## config.mk

```make
export PLATFORM = asap7
export DESIGN_NAME = afu_line_writer
export DESIGN_NICKNAME = d
export VERILOG_FILES = /design/src/rtl/afu_line_writer.sv
export SDC_FILE = /design/constraint.sdc
export NUM_CORES = 1
export LEC_CHECK = 0
export BUFFER_PORTS_ARGS = -buffer_cell BUFx2_ASAP7_75t_R
export CORE_MARGIN = 1
export CORE_UTILIZATION = 56
export CORNER = BC
export DETAILED_ROUTE_END_ITERATION = 16
export PLACE_DENSITY = 0.82
export REMOVE_ABC_BUFFERS = 1
export SETUP_SLACK_MARGIN = 30.0
export SYNTH_ARGS = -nofsm -noshare
export SYNTH_HDL_FRONTEND = slang
export SYNTH_SLANG_ARGS = --single-unit
```

## constraint.sdc

```tcl
# times in ps, capacitances in fF
create_clock -name clk -period 500 [get_ports clk]
set_clock_uncertainty 15 [all_clocks]
set_input_delay 50 -clock clk [delete_from_list [all_inputs] [get_ports clk]]
set_output_delay 50 -clock clk [all_outputs]
set_load 5 [all_outputs]
```

## src/rtl/afu_line_writer.sv

```systemverilog
// afu_line_writer: packs DATA_W result words into LINE_W cache lines, issues one
// write per line to consecutive line addresses and tracks outstanding acks.
module afu_line_writer #(
  parameter int DATA_W    = 32,
  parameter int LINE_W    = 512,
  parameter int ADDR_W    = 32,
  parameter int MAX_OUTST = 64
) (
  input  logic              clk,
  input  logic              reset,
  input  logic              start,
  input  logic [ADDR_W-1:0] base_addr,
  input  logic [31:0]       num_lines,
  input  logic              in_valid,
  input  logic [DATA_W-1:0] in_data,
  input  logic              in_last,
  output logic              in_ready,
  output logic              wr_valid,
  output logic [ADDR_W-1:0] wr_addr,
  output logic [LINE_W-1:0] wr_data,
  input  logic              wr_almost_full,
  input  logic              wr_rsp_valid,
  output logic              busy,
  output logic              done,
  output logic [31:0]       lines_written,
  output logic              err_spurious
);

  localparam int WPL = LINE_W / DATA_W;
  localparam int WIW = (WPL > 1) ? $clog2(WPL) : 1;
  localparam int OW  = $clog2(MAX_OUTST + 1);
  localparam logic [WIW-1:0] LAST_SLOT = WIW'(WPL - 1);
  localparam logic [OW-1:0]  OUT_MAX   = OW'(MAX_OUTST);
  localparam logic [OW-1:0]  OUT_ONE   = OW'(1);

  typedef enum logic [2:0] {
    S_IDLE  = 3'd0,
    S_FILL  = 3'd1,
    S_ISSUE = 3'd2,
    S_DRAIN = 3'd3,
    S_DONE  = 3'd4
  } state_t;

  state_t            state_q, state_d;
  logic [31:0]       num_lines_q, num_lines_d;
  logic [WIW-1:0]    word_idx_q, word_idx_d;
  logic [LINE_W-1:0] line_q, line_d;
  logic              ended_q, ended_d;
  logic [ADDR_W-1:0] wr_addr_q, wr_addr_d;
  logic [OW-1:0]     outst_q, outst_d;
  logic [31:0]       lines_written_q, lines_written_d;
  logic              err_q, err_d;
  logic              in_ready_q, in_ready_d;
  logic              busy_q, busy_d;
  logic              done_q, done_d;
  logic              fire_s;
  logic              accept_s;

  // A write leaves in the same cycle the writer can take it, so the strobe is decoded live.
  assign fire_s   = (state_q == S_ISSUE) && !wr_almost_full && (outst_q < OUT_MAX);
  assign accept_s = in_valid && in_ready_q;

  // Next-state, line assembly and outstanding-write accounting.
  always_comb begin
    state_d         = state_q;
    num_lines_d     = num_lines_q;
    word_idx_d      = word_idx_q;
    line_d          = line_q;
    ended_d         = ended_q;
    wr_addr_d       = wr_addr_q;
    outst_d         = outst_q;
    lines_written_d = lines_written_q;
    err_d           = err_q;

    if (fire_s && !wr_rsp_valid) begin
      outst_d = outst_q + OUT_ONE;
    end else if (!fire_s && wr_rsp_valid) begin
      if (outst_q == '0) begin
        err_d = 1'b1;
      end else begin
        outst_d = outst_q - OUT_ONE;
      end
    end else begin
      outst_d = outst_q;
    end

    case (state_q)
      S_IDLE: begin
        if (start) begin
          num_lines_d     = num_lines;
          wr_addr_d       = base_addr;
          lines_written_d = 32'd0;
          err_d           = 1'b0;
          word_idx_d      = '0;
          line_d          = '0;
          ended_d         = 1'b0;
          state_d         = (num_lines == 32'd0) ? S_DRAIN : S_FILL;
        end else begin
          state_d = S_IDLE;
        end
      end
      S_FILL: begin
        if (accept_s) begin
          line_d[int'(word_idx_q)*DATA_W +: DATA_W] = in_data;
          word_idx_d = word_idx_q + WIW'(1);
          if (in_last || (word_idx_q == LAST_SLOT)) begin
            ended_d = in_last;
            state_d = S_ISSUE;
          end else begin
            state_d = S_FILL;
          end
        end else begin
          state_d = S_FILL;
        end
      end
      S_ISSUE: begin
        if (fire_s) begin
          wr_addr_d       = wr_addr_q + ADDR_W'(1);
          lines_written_d = lines_written_q + 32'd1;
          line_d          = '0;
          word_idx_d      = '0;
          if (ended_q || ((lines_written_q + 32'd1) == num_lines_q)) begin
            state_d = S_DRAIN;
          end else begin
            state_d = S_FILL;
          end
        end else begin
          state_d = S_ISSUE;
        end
      end
      S_DRAIN: begin
        if (outst_q == '0) begin
          state_d = S_DONE;
        end else begin
          state_d = S_DRAIN;
        end
      end
      S_DONE:  state_d = S_IDLE;
      default: state_d = S_IDLE;
    endcase

    in_ready_d = (state_d == S_FILL);
    busy_d     = (state_d != S_IDLE);
    done_d     = (state_d == S_DONE);
  end

  // State and output registers; reset drops any partial line and in-flight accounting.
  always_ff @(posedge clk) begin
    if (reset) begin
      state_q         <= S_IDLE;
      num_lines_q     <= 32'd0;
      word_idx_q      <= '0;
      line_q          <= '0;
      ended_q         <= 1'b0;
      wr_addr_q       <= '0;
      outst_q         <= '0;
      lines_written_q <= 32'd0;
      err_q           <= 1'b0;
      in_ready_q      <= 1'b0;
      busy_q          <= 1'b0;
      done_q          <= 1'b0;
    end else begin
      state_q         <= state_d;
      num_lines_q     <= num_lines_d;
      word_idx_q      <= word_idx_d;
      line_q          <= line_d;
      ended_q         <= ended_d;
      wr_addr_q       <= wr_addr_d;
      outst_q         <= outst_d;
      lines_written_q <= lines_written_d;
      err_q           <= err_d;
      in_ready_q      <= in_ready_d;
      busy_q          <= busy_d;
      done_q          <= done_d;
    end
  end

  assign in_ready      = in_ready_q;
  assign wr_valid      = fire_s;
  assign wr_addr       = wr_addr_q;
  assign wr_data       = line_q;
  assign busy          = busy_q;
  assign done          = done_q;
  assign lines_written = lines_written_q;
  assign err_spurious  = err_q;

endmodule

```

## asap7_excerpts/config.mk

```make
# Excerpt of asap7/config.mk
# A value set with ?= is a default, which the design's own settings replace.
export DONT_USE_CELLS          = *x1p*_ASAP7* *xp*_ASAP7*
export DONT_USE_CELLS          += SDF* ICG*
export MIN_ROUTING_LAYER       ?= M2
export MIN_CLK_ROUTING_LAYER   ?= M4
export MAX_ROUTING_LAYER       ?= M7
```

## asap7_excerpts/tech.lef

```lef
# Excerpt of asap7/lef/asap7_tech_1x_201209.lef
LAYER M1
  TYPE ROUTING ;
  DIRECTION VERTICAL ;
  PITCH 0.036 ;
  WIDTH 0.018 ;
END M1
LAYER M2
  TYPE ROUTING ;
  DIRECTION HORIZONTAL ;
  WIDTH 0.018 ;
  PITCH 0.045 0.036 ;
END M2
LAYER M3
  TYPE ROUTING ;
  DIRECTION VERTICAL ;
  PITCH 0.036 ;
  WIDTH 0.018 ;
END M3
LAYER M4
  TYPE ROUTING ;
  DIRECTION HORIZONTAL ;
  PITCH 0.048 ;
  WIDTH 0.024 ;
END M4
LAYER M5
  TYPE ROUTING ;
  DIRECTION VERTICAL ;
  PITCH 0.048 ;
  WIDTH 0.024 ;
END M5
LAYER M6
  TYPE ROUTING ;
  DIRECTION HORIZONTAL ;
  PITCH 0.064 ;
  WIDTH 0.032 ;
END M6
LAYER M7
  TYPE ROUTING ;
  DIRECTION VERTICAL ;
  PITCH 0.064 ;
  WIDTH 0.032 ;
  TYPE ROUTING ;
  DIRECTION VERTICAL ;
END M7
# Excerpt of asap7/lef/asap7sc7p5t_28_R_1x_220121a.lef
SITE asap7sc7p5t
  CLASS CORE ;
  SIZE 0.054 BY 0.270 ;
END asap7sc7p5t
```

## asap7_excerpts/setRC.tcl

```tcl
# Excerpt of asap7/setRC.tcl
# Resistance in kohm and capacitance in fF, per um of wire. Final timing uses extracted values instead.
set_layer_rc -layer M2 -resistance 4.62311E-02 -capacitance 1.84542E-01
set_layer_rc -layer M3 -resistance 3.63251E-02 -capacitance 1.53955E-01
set_layer_rc -layer M4 -resistance 2.03083E-02 -capacitance 1.89434E-01
set_layer_rc -layer M5 -resistance 1.93005E-02 -capacitance 1.71593E-01
set_layer_rc -layer M6 -resistance 1.18619E-02 -capacitance 1.76146E-01
set_layer_rc -layer M7 -resistance 1.25311E-02 -capacitance 1.47030E-01
set_wire_rc -signal -resistance 3.23151E-02 -capacitance 1.73323E-01
set_wire_rc -clock -resistance 5.13971E-02 -capacitance 1.44549E-01
```

## asap7_excerpts/cells.lib

```liberty
/* Excerpt of the cell library that the flow read, with its values unchanged. Cells: for some kinds
   of gate, the type with the most instances after synthesis of run 1. It also covers part of the
   worst setup path after synthesis of run 1. Some of that path's arcs have their delay table, in
   full. Units and nominal conditions, the same in each file, are given once. Other cells,
   attributes and tables are omitted. */
/* asap7/lib/NLDM/asap7sc7p5t_INVBUF_RVT_FF_nldm_220122.lib.gz */
library (asap7sc7p5t_INVBUF_RVT_FF_nldm_211120) {
  delay_model : table_lookup;
  capacitive_load_unit (1,ff);
  leakage_power_unit : "1pW";
  time_unit : "1ps";
  voltage_unit : "1V";
  input_threshold_pct_fall : 50;
  input_threshold_pct_rise : 50;
  nom_temperature : 0;
  nom_voltage : 0.77;
  output_threshold_pct_fall : 50;
  output_threshold_pct_rise : 50;
  slew_lower_threshold_pct_fall : 10;
  slew_lower_threshold_pct_rise : 10;
  slew_upper_threshold_pct_fall : 90;
  slew_upper_threshold_pct_rise : 90;
  operating_conditions (PVT_0P77V_0C) {
    process : 1;
    temperature : 0;
    voltage : 0.77;
  }
  lu_table_template (delay_template_7x7_x1) {
    variable_1 : input_net_transition;
    variable_2 : total_output_net_capacitance;
  }
  cell (INVx1_ASAP7_75t_R) {
    area : 0.04374;
    leakage_power () {
      value : 32.6162;
    }
    pin (Y) {
      direction : output;
      function : "!A";
      timing () {
        related_pin : "A";
        timing_sense : negative_unate;
        timing_type : combinational;
        cell_rise (delay_template_7x7_x1) {
          index_1 ("5, 10, 20, 40, 80, 160, 320");
          index_2 ("0.72, 1.44, 2.88, 5.76, 11.52, 23.04, 46.08");
          values ( \
            "5.14806, 7.10554, 10.9386, 18.4988, 33.611, 63.8098, 124.057", \
            "6.61307, 8.77241, 12.5882, 20.1878, 35.2695, 65.3812, 125.717", \
            "8.68634, 11.5546, 16.0743, 23.6779, 38.7117, 68.7532, 129.057", \
            "11.5826, 15.3862, 21.4407, 30.6086, 45.8807, 76.0423, 136.01", \
            "15.5679, 20.7902, 28.861, 41.2033, 59.6935, 89.9615, 149.886", \
            "21.3729, 28.3053, 39.0587, 55.8996, 80.5968, 117.616, 178.899", \
            "30.1036, 39.2435, 53.6985, 75.924, 109.691, 159.007, 233.942" \
          );
        }
      }
    }
    pin (A) {
      direction : input;
      capacitance : 0.683716;
      rise_capacitance : 0.683678;
      fall_capacitance : 0.683716;
    }
  }
}
/* asap7/lib/NLDM/asap7sc7p5t_SIMPLE_RVT_FF_nldm_211120.lib.gz */
library (asap7sc7p5t_SIMPLE_RVT_FF_nldm_250407) {
  lu_table_template (delay_template_7x7) {
    variable_1 : input_net_transition;
    variable_2 : total_output_net_capacitance;
  }
  cell (AND2x2_ASAP7_75t_R) {
    area : 0.08748;
    cell_leakage_power : 91.3895;
    leakage_power () {
      value : 91.3895;
    }
    pin (Y) {
      direction : output;
      function : "(A * B)";
    }
    pin (A) {
      direction : input;
      capacitance : 0.565527;
      rise_capacitance : 0.565527;
      fall_capacitance : 0.554236;
    }
    pin (B) {
      direction : input;
      capacitance : 0.577011;
      rise_capacitance : 0.576139;
      fall_capacitance : 0.577011;
    }
  }
  cell (NAND2x1_ASAP7_75t_R) {
    area : 0.08748;
    pin (Y) {
      direction : output;
      function : "(!A) + (!B)";
      timing () {
        related_pin : "A";
        timing_sense : negative_unate;
        timing_type : combinational;
        cell_fall (delay_template_7x7) {
          index_1 ("5, 10, 20, 40, 80, 160, 320");
          index_2 ("0.72, 1.44, 2.88, 5.76, 11.52, 23.04, 46.08");
          values ( \
            "5.66927, 7.16922, 10.1039, 15.9125, 27.5107, 50.6501, 96.9405", \
            "6.52672, 8.19198, 11.166, 17.006, 28.6087, 51.7564, 98.1068", \
            "7.63134, 9.55224, 12.9468, 19.0134, 30.6546, 53.8143, 100.117", \
            "8.94421, 11.3913, 15.4823, 22.4075, 34.6387, 57.8623, 104.193", \
            "9.953, 13.2663, 18.6856, 27.2252, 41.2865, 65.868, 112.31", \
            "9.6086, 14.2916, 21.6946, 33.1222, 50.7565, 79.1378, 128.274", \
            "6.20106, 12.6839, 22.9249, 38.5928, 61.92, 97.5273, 154.559" \
          );
        }
      }
    }
    pin (A) {
      direction : input;
      capacitance : 1.07898;
      rise_capacitance : 1.07898;
      fall_capacitance : 1.04531;
    }
    pin (B) {
      direction : input;
      capacitance : 1.08055;
      rise_capacitance : 1.07894;
      fall_capacitance : 1.08055;
    }
  }
  cell (OR4x1_ASAP7_75t_R) {
    area : 0.10206;
    pin (Y) {
      direction : output;
      function : "(A) + (B) + (C) + (D)";
      timing () {
        related_pin : "D";
        timing_sense : positive_unate;
        timing_type : combinational;
        cell_fall (delay_template_7x7) {
          index_1 ("5, 10, 20, 40, 80, 160, 320");
          index_2 ("0.72, 1.44, 2.88, 5.76, 11.52, 23.04, 46.08");
          values ( \
            "25.4774, 28.3551, 33.0621, 40.9857, 55.1036, 82.0395, 135.341", \
            "26.2724, 29.148, 33.85, 41.7729, 55.8902, 82.8226, 136.125", \
            "27.7786, 30.6621, 35.3639, 43.2724, 57.4055, 84.3501, 137.654", \
            "30.1552, 33.0999, 37.8695, 45.8455, 59.9948, 86.9274, 140.229", \
            "33.5614, 36.5843, 41.473, 49.6212, 63.9987, 91.0379, 144.367", \
            "39.403, 42.5948, 47.7187, 56.1561, 70.6351, 97.8213, 151.307", \
            "50.4451, 53.9127, 59.4377, 68.282, 83.3181, 110.779, 164.325" \
          );
        }
      }
    }
    pin (A) {
      direction : input;
      capacitance : 0.65693;
      rise_capacitance : 0.65693;
      fall_capacitance : 0.65538;
    }
    pin (B) {
      direction : input;
      capacitance : 0.613645;
      rise_capacitance : 0.602144;
      fall_capacitance : 0.613645;
    }
    pin (C) {
      direction : input;
      capacitance : 0.612334;
      rise_capacitance : 0.599666;
      fall_capacitance : 0.612334;
    }
    pin (D) {
      direction : input;
      capacitance : 0.630443;
      rise_capacitance : 0.61667;
      fall_capacitance : 0.630443;
    }
  }
}
/* asap7/lib/NLDM/asap7sc7p5t_SEQ_RVT_FF_nldm_220123.lib */
library (asap7sc7p5t_SEQ_RVT_FF_nldm_220123) {
  cell (DFFHQNx1_ASAP7_75t_R) {
    area : 0.2916;
    leakage_power () {
      value : 150.698;
    }
    pin (QN) {
      direction : output;
      function : "IQN";
    }
    pin (CLK) {
      direction : input;
      capacitance : 0.52201;
      rise_capacitance : 0.517449;
      fall_capacitance : 0.52201;
    }
    pin (D) {
      direction : input;
      capacitance : 0.62135;
      rise_capacitance : 0.62135;
      fall_capacitance : 0.619256;
    }
    ff (IQN,IQNN) {
      clocked_on : "CLK";
      next_state : "!D";
    }
  }
}
```

---- Word level (Yosys, flattened, before mapping) ----
Index checks and enable logic that the tools add are counted.
cells by class
  $add $sub $neg .......................... 6
  magnitude comparators ................... 1
  shift operators ......................... 2
  mux-type cells .......................... 35
  reductions and logical operators ........ 23
  equality and inequality tests ........... 12
operators with widths
  operator                                                  count
  2-to-1 mux 512 bit                                        3
  case mux 512 bit (3 select lines)                         1
  bitwise mux 512 bit                                       1
  variable shift 32 x 33 -> 512 bit (first input constant)  1
  variable part select 32 x 33 -> 512 bit                   1
  2-to-1 mux 32 bit                                         4
  case mux 32 bit (2 select lines)                          2
  adder 32 x 1 -> 32 bit (second input constant)            2
  negation 9 -> 33 bit                                      1
  equality test 32 bit                                      1
  logical NOT 32 bit                                        1
  2-to-1 mux 7 bit                                          3
  2-to-1 mux 4 bit                                          3
  case mux 3 bit (4 select lines)                           1
  case mux 4 bit (3 select lines)                           1
  inequality test 2 bit (second input constant)             5
  2-to-1 mux 3 bit                                          3
  2-to-1 mux 1 bit                                          8
  2-to-1 mux 2 bit                                          4
  AND reduction 4 bit                                       2
  adder 7 x 1 -> 7 bit (second input constant)              1
  logical NOT 7 bit                                         1
  less-than comparator 7 bit (second input constant)        1
  subtractor 7 x 1 -> 7 bit (second input constant)         1
  14 further kinds                                          27
storage, ports and cells
  register bits after elaboration ......... 627
  word-level logic and storage cells ...... 91
  output and inout port bits .............. 581
  bits of input ports ..................... 103

---- Depth between registers and ports, before layout ----
Gate-level depths: netlist of run 1.
  word-level depth ........................ 9
  gate-level depth with buffers ........... 14
  mapped depth without buffers ............ 13

---- Worst setup path before layout of run 1 ----
No wires, ideal clock.
  path type ............................... reg-to-reg
  from .................................... register state_q[2]
  to ...................................... register outst_q[5]
  arrival time ............................ 328.1 ps
  required time ........................... 470.0 ps
  cell stages (with the launch flop) ...... 15
  buffers on the path ..................... 1
  clock period less this slack ............ 358.1 ps
  library setup time ...................... 15.0 ps
  setup slack ............................. 141.9 ps
  cells stage by stage .................... DFFHQNx1 > BUFx2 > NAND2x1 > OR4x1 > INVx1 > AND2x2 > INVx1 > FAx1 > INVx1 > FAx1 > OR2x2 > INVx1 > OA21x2 > XNOR2x2 > AND2x2
between the ends
  cells in the longest elaborated chain, start to end .. 7
  elaborated cells between the ends (all ways) .. 10
  those cells by class .................... eq/ne (2); mux (1); reduce/logical (7)
RTL lines
  what                                  RTL line  text
  start: declaration                    44        state_t state_q, state_d;
  start signal: assignment              163       state_q <= state_d;
  equality test 3 x 2 -> 1 bit *        60        assign fire_s = (state_q == S_ISSUE) && !wr_almost_full && (outst_q < OUT_MAX);
  logical AND 1 bit * (2 in series)     60
  logical NOT 1 bit                     77        end else if (!fire_s && wr_rsp_valid) begin
  logical AND 1 bit                     77
  nonzero test 2 bit (no source line)   --
  AND reduction 2 bit (no source line)  --
  end signal: assignment                169       outst_q <= outst_d;
  end: declaration                      50        logic [OW-1:0] outst_q, outst_d;
Mark *: on every way between the ends. The rest lies on a longest branch, timed or not.
A chain may end at the register's enable or synchronous reset.

---- Worst setup path in the final report of run 1 ----
  from .................................... register state_q[1]
  to ...................................... register line_q[234], in the netlist wr_data[234]
between the ends
  cells in the longest elaborated chain, start to end .. 5
  elaborated cells between the ends (all ways) .. 11
  those cells by class .................... eq/ne (5); mux (1); reduce/logical (5)
RTL lines
  what                                    RTL line  text
  equality test 3 x 2 -> 1 bit            60, 87
  logical AND 1 bit (2 in series)         60
  inequality test 2 bit (no source line)  --
  AND reduction 4 bit (no source line)    --
  end signal: assignment                  166       line_q <= line_d;
  end: declaration                        47        logic [LINE_W-1:0] line_q, line_d;
Several ways; a longest one is shown, not always the timed one.

---- The excerpt's cells in the synthesized netlist of run 1 ----
instances and area
  library cell                   count  total area (um^2)
  INVx1                          653    28.562
  DFFHQNx1                       626    182.542
  AND2x2                         412    36.042
  NAND2x1                        106    9.273
  OR4x1                          35     3.572
  types not in the excerpt (34)  1,745  176.068
  all cells                      3,577  436.059

---- Worst setup path after synthesis of run 1, arc by arc ----
No wires, ideal clock.
start of the path
  path type ............................... reg-to-reg
  launch clock arrival .................... 0.0 ps
arc by arc
  library cell  pins     edge in and out  slew at the input (ps)  fanout  load capacitance (fF)  arc delay (ps)
  DFFHQNx1      CLK->QN  rise->rise       0.0                     1       0.58                   31.5
  BUFx2         A->Y     rise->rise       11.7                    8       5.51                   20.9
  NAND2x1       A->Y     rise->fall       19.3                    2       1.28                   9.0
  OR4x1         D->Y     fall->fall       14.8                    5       3.49                   36.3
  INVx1         A->Y     fall->rise       23.9                    9       7.11                   28.6
  AND2x2        B->Y     rise->rise       45.5                    3       1.82                   23.5
  INVx1         A->Y     rise->fall       10.5                    8       8.00                   23.3
  FAx1          CI->CON  fall->rise       40.5                    4       2.51                   33.9
  INVx1         A->Y     rise->fall       48.7                    1       1.65                   14.7
  FAx1          CI->CON  fall->rise       18.5                    4       2.85                   28.9
  OR2x2         A->Y     rise->rise       51.3                    1       0.68                   23.4
  INVx1         A->Y     rise->fall       7.1                     1       0.65                   5.0
  OA21x2        A2->Y    fall->fall       5.5                     1       0.92                   16.1
  XNOR2x2       B->Y     fall->rise       6.8                     1       0.58                   19.5
  AND2x2        B->Y     rise->rise       6.7                     1       0.62                   13.6
end of the path
  arrival time ............................ 328.1 ps
  required time ........................... 470.0 ps
  setup slack ............................. 141.9 ps

==> results.sh, run 1 <==
export IMPL_grt_max_degree=111
export IMPL_grt_pass1_wl_mm=17.8
export IMPL_multi_input_area_um2=204
export IMPL_hold_path_cell_count=4
export IMPL_dr_pass1_iters=8
export IMPL_drive_above_1_share=0.389
export IMPL_synth_warnings=1
export IMPL_m2_length_mm=4.05
export IMPL_ios=684
export IMPL_htreeDepth=2
export IMPL_nets=4272
export IMPL_fin_crit_ps=398
export IMPL_netlist_area_leader_share=0.419
export IMPL_ff2ff_path_depth=11
export IMPL_final_setup_worst_slack_ps=102
export IMPL_crit_fanout=22
export IMPL_crit_type="flip-flop to flip-flop"
export IMPL_antenna_left=0
export IMPL_max_slew_margin=0.104
export IMPL_dpl_cell_area_um2=476
export IMPL_hold_class="primary input to flip-flop"
export IMPL_port_buffers=683
export IMPL_start_util=0.563
export IMPL_holdWs_ps=0.930
export IMPL_hold_end="wr_addr[28]"
export IMPL_rsz0062_at_grt="false"
export IMPL_start_kind="flip-flop"
export IMPL_post_drt_wl_per_cell_um=2.77
export IMPL_ys_flop_type="DFFHQNx1"
export IMPL_area_growth_pct=14.6
export IMPL_status="finished, final reports clean"
export IMPL_dr_wl_m3_mm=5.85
export IMPL_die_w_um=29.9
export IMPL_r2r_start="state_q[1]"
export IMPL_period_share=0.797
export IMPL_ys_ff_latch=626
export IMPL_yosysMostFrequentCell="INVx1"
export IMPL_fmax_mhz=2510
export IMPL_diodes=0
export IMPL_netlist_area_um2=436
export IMPL_ir_drop_v=0.00388
export IMPL_ff2ff_setup_slack_ps=102
export IMPL_dieHeight_um=29.9
export IMPL_clk_pin_slew_ps=18
export IMPL_dieArea_um2=894
export IMPL_seq_area_um2=183
export IMPL_grt_usage=0.159
export IMPL_cts_buffer_depth=3
export IMPL_netlist_top_cells_count="INVx1 (653), DFFHQNx1 (626), AND2x2 (412), NOR2x1 (296), BUFx2 (291)"
export IMPL_row_count=103
export IMPL_numCtsBuffers=34
export IMPL_cts_tree="done"
export IMPL_post_synth_cell_area_avg_um2=0.122
export IMPL_netlist_top_cells_area="DFFHQNx1 (42%), AND2x2 (8.3%), OAI22x1 (7.5%)"
export IMPL_timing_final_hold_violations=0
export IMPL_hp_start="base_addr[28]"
export IMPL_place_hpwl_mm=8.64
export IMPL_final_area_um2=500
export IMPL_cellLeakagePower_uw=0.322
export IMPL_m4_length_mm=2.02
export IMPL_vias=34500
export IMPL_fillers=3863
export IMPL_tns_ps=0
export IMPL_fin_util=0.645
export IMPL_yosysSeqAreaShare=0.419
export IMPL_first_iter_violations=866
export IMPL_cts_root_buf="BUFx8"
export IMPL_p_per_area_nw_per_um2=8000
export IMPL_cp_arrival_ps=444
export IMPL_grt_pass1_vias=29900
export IMPL_crit_required_ps=546
export IMPL_final_setup_viol_count=0
export IMPL_cap_violations=0
export IMPL_worst_pin_slew_ps=287
export IMPL_postCtsSetupRepairBufs=0
export IMPL_cts_sinks=626
export IMPL_grt_overflow=0
export IMPL_avgViaCountPerCell=7.74
export IMPL_clock_latency_ps=75
export IMPL_cp_end_kind="flip-flop"
export IMPL_gp_congestion=0.617
export IMPL_yosys_area_top_type="DFFHQNx1"
export IMPL_yosysUniqueCellTypes=39
export IMPL_core_um2=775
export IMPL_slew_violations=0
export IMPL_post_place_ws_ps=108
export IMPL_wl_mm=12.3
export IMPL_drc=0
export IMPL_rr_endpoint="wr_data[234]"
export IMPL_async_flop_share=0
export IMPL_synth_cells=3577
-- layout make-up --
type / instances / area share
well taps: 258 / 0.0151
inverters: 653 / 0.0572
clock inverters: 7 / 0.00254
repair buffers: 847 / 0.126
multi-input cells: 2005 / 0.408
flip-flops and latches: 626 / 0.365
clock buffers: 54 / 0.0267
-- cells in the final DEF, fill, tap and decap left out, types with 5 or more instances in the layout --
cell,n
XOR2x2,12
NOR2x1,295
AND5x1,5
NOR3x1,8
OR3x1,87
DFFHQNx1,626
AND3x1,155
INVx1,652
AO221x1,9
OAI22x1,224
AOI21x1,24
OA21x2,181
AND2x2,412
OAI21x1,19
BUFx8,5
AO22x1,15
OR2x2,20
BUFx3,26
OR5x1,21
AO21x1,205
NAND2x1,104
BUFx2,821
BUFx4f,6
AO32x1,52
OA211x2,51
BUFx6f,7
OR4x1,35
BUFx16f,30
AND4x1,15
XNOR2x2,34
-- sequential cells by signal, summed over array words and instances, names as in the netlist --
register / cells
in_ready: 1
ended_q: 1
outst_q: 7
err_spurious: 1
wr_addr: 32
busy: 1
word_idx_q: 4
state_q: 3
wr_data: 512
num_lines_q: 32
lines_written: 32
-- how the worst max path moves through the flow --
stage,start,to,slack (ps)
6_report,state_q[1],wr_data[234],102
5_1_grt,state_q[1],wr_data[234],92
4_1_cts,state_q[1],wr_data[238],108
3_5_place_dp,state_q[1],wr_data[234],108
3_3_place_gp,state_q[1],wr_data[244],111
2_1_floorplan,reset,wr_data[480],-659
-- per-stage QoR --
stage / cells / total power (uW)
detailed placement: 4259 / 2590
CTS: 4447 / 3990
floorplan: 3284 / 2470
finish: 4450 / 4000
global route: 4450 / 4060
global placement: 4258 / 2580
-- cell families after synthesis --
group,count (synthesis),synth area share
AOI/OAI and AO/OA,792,0.210
adders and majority gates,2,0.000936
and+or+nand+nor,1165,0.239
DFF,626,0.419
xor gates and xnor gates,46,0.0169
buffers and inverters,946,0.115
-- timing repair --
item                                   CTS  global route
endpoints found under the hold margin   87             3
resized for setup                        0             0
hold buffers                           127             3
-- routing by layer --
metal  track usage  up-vias  share of wire
M5          0.0273        6          0.031
M7               0        -       0.000081
M6               0        2       0.000081
M3           0.322     3050           0.47
M1               -    12600              -
M4          0.0631      445           0.16
M2           0.362    18300           0.33
-- report_power, final --
group | leakage, uW | total, uW | switching, uW | internal, uW
clock | 0.0138 | 1450 | 697 | 751
sequential | 0.103 | 1970 | 37.1 | 1930
combinational | 0.205 | 580 | 367 | 212
-- critical path, cell delays in order (launching register included) --
cell      delay (ps)
DFFHQNx1          51
INVx1             34
OR3x1             19
BUFx3             23
OA21x2            22
AND3x1            18
BUFx3             24
INVx1             17
OR5x1             76
BUFx6f            41
OAI22x1           16
AND2x2            20
(Power assumes the default switching activity.)
==> run 2, diff against run 1 <==
--- a/config.mk
+++ b/config.mk
@@ -7,10 +7,10 @@
 export LEC_CHECK = 0
 export BUFFER_PORTS_ARGS = -buffer_cell BUFx2_ASAP7_75t_R
 export CORE_MARGIN = 1
-export CORE_UTILIZATION = 56
+export CORE_UTILIZATION = 51
 export CORNER = BC
 export DETAILED_ROUTE_END_ITERATION = 16
-export PLACE_DENSITY = 0.82
+export PLACE_DENSITY = 0.79
 export REMOVE_ABC_BUFFERS = 1
 export SETUP_SLACK_MARGIN = 30.0
 export SYNTH_ARGS = -nofsm -noshare
==> constraint.sdc (replaced) <==
# times in ps, capacitances in fF
create_clock -name clk -period 340 [get_ports clk]
set_clock_uncertainty 15 [all_clocks]
set_input_delay 34 -clock clk [delete_from_list [all_inputs] [get_ports clk]]
set_output_delay 34 -clock clk [all_outputs]
set_load 5 [all_outputs]
==> run 2 against run 1 <==
Clock power up 54%. Setup slack got worse by 69 ps. Sequential power rose by 47%. Critical path depth rose by 2. Cell area increased by 4.1%. Utilization shrank 3.4 points.
==> results.sh, run 2 (same netlist as run 1, synthesis figures left out) <==
export IMPL_nets=4494
export IMPL_hp_start="wr_rsp_valid"
export IMPL_path_buf_inv=4
export IMPL_grt_pass1_vias=31300
export IMPL_dpl_cell_area_um2=484
export IMPL_hold_class="primary input to flip-flop"
export IMPL_die_w_um=31.2
export IMPL_grt_overflow=0
export IMPL_row_count=108
export IMPL_start_kind="flip-flop"
export IMPL_drc=0
export IMPL_dieHeight_um=31.2
export IMPL_fmax_mhz=3250
export IMPL_slew_violations=0
export IMPL_dr_pass1_iters=4
export IMPL_post_place_ws_ps=21.3
export IMPL_final_setup_worst_slack_ps=32.4
export IMPL_numCtsBuffers=34
export IMPL_p_per_area_nw_per_um2=11700
export IMPL_status="finished, final reports clean"
export IMPL_most_common_layout_cells="BUFx2 (958), INVx1 (652), DFFHQNx1 (623)"
export IMPL_fin_crit_ps=308
export IMPL_drive_above_1_share=0.423
export IMPL_cts_tree="done"
export IMPL_cts_sinks=626
export IMPL_clock_latency_ps=73
export IMPL_final_area_um2=520
export IMPL_avgViaCountPerCell=7.62
export IMPL_core_um2=852
export IMPL_antenna_left=0
export IMPL_place_hpwl_mm=9.16
export IMPL_cts_buffer_depth=3
export IMPL_cp_arrival_ps=357
export IMPL_worstPathCellList="NAND2x1 > OR4x1 > INVx1 > AND2x2 > INVx1 > FAx1 > INVx1 > FAx1 > OR2x2 > INVx1 > OA21x2 > XNOR2x2 > AND2x2"
export IMPL_ios=684
export IMPL_period_share=0.905
export IMPL_htreeDepth=2
export IMPL_ff2ff_path_depth=13
export IMPL_crit_required_ps=390
export IMPL_worst_pin_slew_ps=166
export IMPL_rsz0062_at_grt="true"
export IMPL_critPathLaunch="state_q[0]"
export IMPL_dieArea_um2=976
export IMPL_cp_end_kind="flip-flop"
export IMPL_cellLeakagePower_uw=0.341
export IMPL_hold_path_cell_count=5
export IMPL_ir_drop_v=0.00580
export IMPL_crit_type="flip-flop to flip-flop"
export IMPL_grt_pass1_wl_mm=19.0
export IMPL_crit_top_cell="INVx1"
export IMPL_timing_final_hold_violations=0
export IMPL_critPathMaxStageDelay_ps=51
export IMPL_grt_max_degree=103
export IMPL_r2r_start="state_q[0]"
export IMPL_post_drt_wl_per_cell_um=2.84
export IMPL_clk_pin_slew_ps=15
export IMPL_cts_root_buf="BUFx8"
export IMPL_wl_mm=13.3
export IMPL_port_buffers=683
export IMPL_vias=35700
export IMPL_first_iter_violations=963
export IMPL_cp_top_family="simple AND/OR/NAND/NOR gates"
export IMPL_final_common_cell="BUFx2"
export IMPL_cp_slowest_cell="DFFHQNx2"
export IMPL_start_util=0.512
export IMPL_diodes=0
export IMPL_cp_depth=13
export IMPL_max_slew_margin=0.481
export IMPL_grt_usage=0.157
export IMPL_largest_reg_flops=512
export IMPL_tns_ps=0
export IMPL_area_growth_pct=19.3
export IMPL_gp_congestion=0.626
export IMPL_crit_fanout=7
export IMPL_cap_violations=0
export IMPL_final_setup_viol_count=0
-- run 2: cell count changes in the layout (fill, tap and decap cells not counted), sizes merged --
cell / before / now
INV: 658 / 653
CKINVDC: 2 / 3
BUF: 901 / 1126
-- run 2: timing repair --
action                     CTS  global route
hold buffers               265             1
setup buffers                1             7
pin swaps                    1             8
gates resized for setup      4             8
setup endpoints to repair    2             8
hold endpoints to repair   385             3
-- run 2: metrics by stage --
step                      total power (uW)  utilization  hold WS, ps  std cells
after floorplan                       3630            -         13.7       3284
after global placement                3860        0.568         27.9       4350
after detailed placement              3860        0.568         28.3       4350
after CTS                             6070        0.610       0.0442       4676
after global routing                  6190        0.611        0.534       4684
final                                 6090        0.611         2.68       4684
-- run 2: report_power, final --
part	internal (uW)	switching (uW)
Sequential	2840	54.2
Combinational	394	576
Clock	1200	1020
Total	4440	1650
-- run 2: path summary, 6_finish.rpt --
check | to | slack [ps]
setup / recovery | outst_q[5] | 32
setup reg to reg | outst_q[5] | 32
hold / removal | err_spurious | 3
hold reg to reg | wr_data[483] | 29
-- run 2: layer usage --
layer | share of wire | GRT usage | routed length [um]
M4 | 0.17 | 0.0628 | 2250
M6 | 0.0012 | 0 | 16
M3 | 0.48 | 0.323 | 6350
M7 | 0 | 0 | 0
M5 | 0.039 | 0.0347 | 520
M2 | 0.31 | 0.345 | 4160
-- run 2: tightest hold or removal path: stages --
cell and delay, ps:
BUFx2 11, BUFx2 15, BUFx2 13, AND3x1 10
OA211x2 21
-- run 2: final cells by class --
type	count	area (um^2)
clock buffer	57	14.4
clock inverter	3	1.11
fill	4131	332
inverter	653	28.6
multi-input combinational	2005	204
sequential	626	183
tap	271	7.90
timing repair buffer	1069	81.6
==> run 3, diff against run 2 <==
--- a/config.mk
+++ b/config.mk
@@ -6,6 +6,7 @@
 export NUM_CORES = 1
 export LEC_CHECK = 0
 export BUFFER_PORTS_ARGS = -buffer_cell BUFx2_ASAP7_75t_R
+export CORE_ASPECT_RATIO = 1.4
 export CORE_MARGIN = 1
 export CORE_UTILIZATION = 51
 export CORNER = BC
==> run 3 against run 2 <==
Cell count grew 2.3%. Die area is 0.17% higher. Maximum frequency fell by 0.30%. Routed wire length increased by 3.7%. Sequential share of layout area shrank 0.52 points. Cell area grew 1.5%. Via count up 1.6%. Sequential cell count stayed put. Non-clock buffer count up 129. Total power fell by 0.95%. Global-route usage grew 0.44 points. Clock-buffer cell count decreased by 13. Critical path type unchanged.
==> results.sh, run 3 (same netlist as run 1, synthesis figures left out) <==
export IMPL_status="finished, final reports clean"
export IMPL_diodes=0
export IMPL_final_area_um2=528
export IMPL_htreeDepth=1
export IMPL_rsz0062_at_grt="true"
export IMPL_avgViaCountPerCell=7.57
export IMPL_crit_fanout=7
export IMPL_slew_violations=0
export IMPL_row_count=127
export IMPL_grt_pass1_vias=31800
export IMPL_drc=0
export IMPL_most_common_layout_cells="BUFx2 (1,071), INVx1 (651), DFFHQNx1 (622)"
export IMPL_port_buffers=683
export IMPL_cp_end_kind="flip-flop"
export IMPL_pwr_share_clk=0.354
export IMPL_period_share=0.907
export IMPL_dpl_cell_area_um2=484
export IMPL_cts_buffer_depth=3
export IMPL_fillers=3937
export IMPL_crit_type="flip-flop to flip-flop"
export IMPL_p_per_area_nw_per_um2=11400
export IMPL_cp_arrival_ps=374
export IMPL_power_frac_comb=0.166
export IMPL_p_switching_uw=1670
export IMPL_final_common_cell="BUFx2"
export IMPL_fin_crit_ps=309
export IMPL_grt_usage=0.161
export IMPL_cap_violations=0
export IMPL_crit_required_ps=406
export IMPL_drive_above_1_share=0.438
export IMPL_hold_class="primary input to flip-flop"
export IMPL_cts_sinks=626
export IMPL_cts_root_buf="BUFx8"
export IMPL_largest_reg_flops=512
export IMPL_start_util=0.515
export IMPL_vias=36200
export IMPL_post_drt_wl_per_cell_um=2.88
export IMPL_dieArea_um2=978
export IMPL_cts_tree="done"
export IMPL_swShare=0.277
export IMPL_ios=684
export IMPL_die_w_um=26.7
export IMPL_ir_drop_v=0.00705
export IMPL_timing_final_hold_violations=0
export IMPL_max_slew_margin=0.491
export IMPL_cellLeakagePower_uw=0.348
export IMPL_area_growth_pct=21.1
export IMPL_gp_congestion=0.611
export IMPL_m2_length_mm=4.13
export IMPL_worst_pin_slew_ps=163
export IMPL_dr_wl_m3_mm=6.89
export IMPL_holdWs_ps=4.09
export IMPL_antenna_left=0
export IMPL_grt_overflow=0
export IMPL_top_layer="M7"
export IMPL_fmax_mhz=3240
export IMPL_final_setup_viol_count=0
export IMPL_p_int_uw=4360
export IMPL_clk_pin_slew_ps=18
export IMPL_power_frac_seq=0.479
export IMPL_nets=4619
export IMPL_grt_max_degree=81
export IMPL_place_hpwl_mm=9.21
export IMPL_dieHeight_um=36.6
export IMPL_m4_length_mm=2.34
export IMPL_wl_mm=13.8
export IMPL_grt_pass1_wl_mm=19.6
export IMPL_core_um2=846
export IMPL_numCtsBuffers=30
export IMPL_tns_ps=0
export IMPL_first_iter_violations=909
export IMPL_clock_latency_ps=83
export IMPL_start_kind="flip-flop"
export IMPL_dr_pass1_iters=6
run 3: changes by cell type in the layout (fill, tap and decap cells not counted), moves of 3 or more:
| cell | change |
|---|---|
| INVx3 | +4 |
| BUFx3 | +6 |
| BUFx16f | -3 |
| BUFx12 | -3 |
| BUFx2 | +113 |
run 3: timing repair:
item                                    in CTS  in global routing
hold endpoints to repair                   478                  3
endpoints found under the setup margin       4                 35
setup buffers                                3                 14
hold buffers                               384                  3
pin swaps                                    2                 11
resized for setup                            2                 14
run 3: worst paths after layout:
kind                            cells past startpoint               from  slack, ps            to
worst max-delay path                                9  lines_written[10]         31      in_ready
worst min-delay path                                6        in_data[29]          4   wr_data[93]
worst max register to register                      9  lines_written[10]         31      in_ready
worst min register to register                      2       wr_data[510]         29  wr_data[510]
run 3: final cells by class:
type                       instances  area, um^2  area share
multi-input combinational       2005         204       0.386
clock inverter                    10        1.46     0.00276
timing repair buffer            1198        91.2       0.173
sequential                       626         183       0.346
inverter                         653        28.6      0.0542
tap                              254        7.41      0.0140
clock buffer                      44        12.8      0.0243
run 3: power groups by stage:
stage / Combinational (uW) / Sequential [uW] / Clock [uW]
finish: 1000 / 2890 / 2140
global route: 1030 / 2890 / 2210
CTS: 973 / 2900 / 2140
detailed placement: 860 / 2990 / 0
global placement: 858 / 2990 / 0
floorplan: 640 / 2990 / 0
run 3: metrics by stage:
stage	cells	setup slack [ps]	total power [uW]	utilization
final	4790	31.5	6040	0.624
after global routing	4790	27.2	6130	0.624
after CTS	4773	30.0	6010	0.622
after detailed placement	4332	24.9	3850	0.571
after global placement	4332	28.1	3850	0.571
after floorplan	3284	-803	3630	-
run 3: worst max-delay path: stages, from the launching register on:
cell,delay (ps)
DFFHQNx1,52
OR5x1,44
OR4x1,44
BUFx3,23
OR2x2,20
AND3x1,14
OR5x1,32
OR4x1,24
OA21x2,17
OA211x2,21
run 3: layer usage:
| layer | track usage | vias to the layer above |
|---|---|---|
| M7 | 0 | - |
| M6 | 0 | 2 |
| M5 | 0.0306 | 6 |
| M4 | 0.0575 | 464 |
| M3 | 0.347 | 3348 |
| M2 | 0.348 | 19100 |
| M1 | - | 13300 |
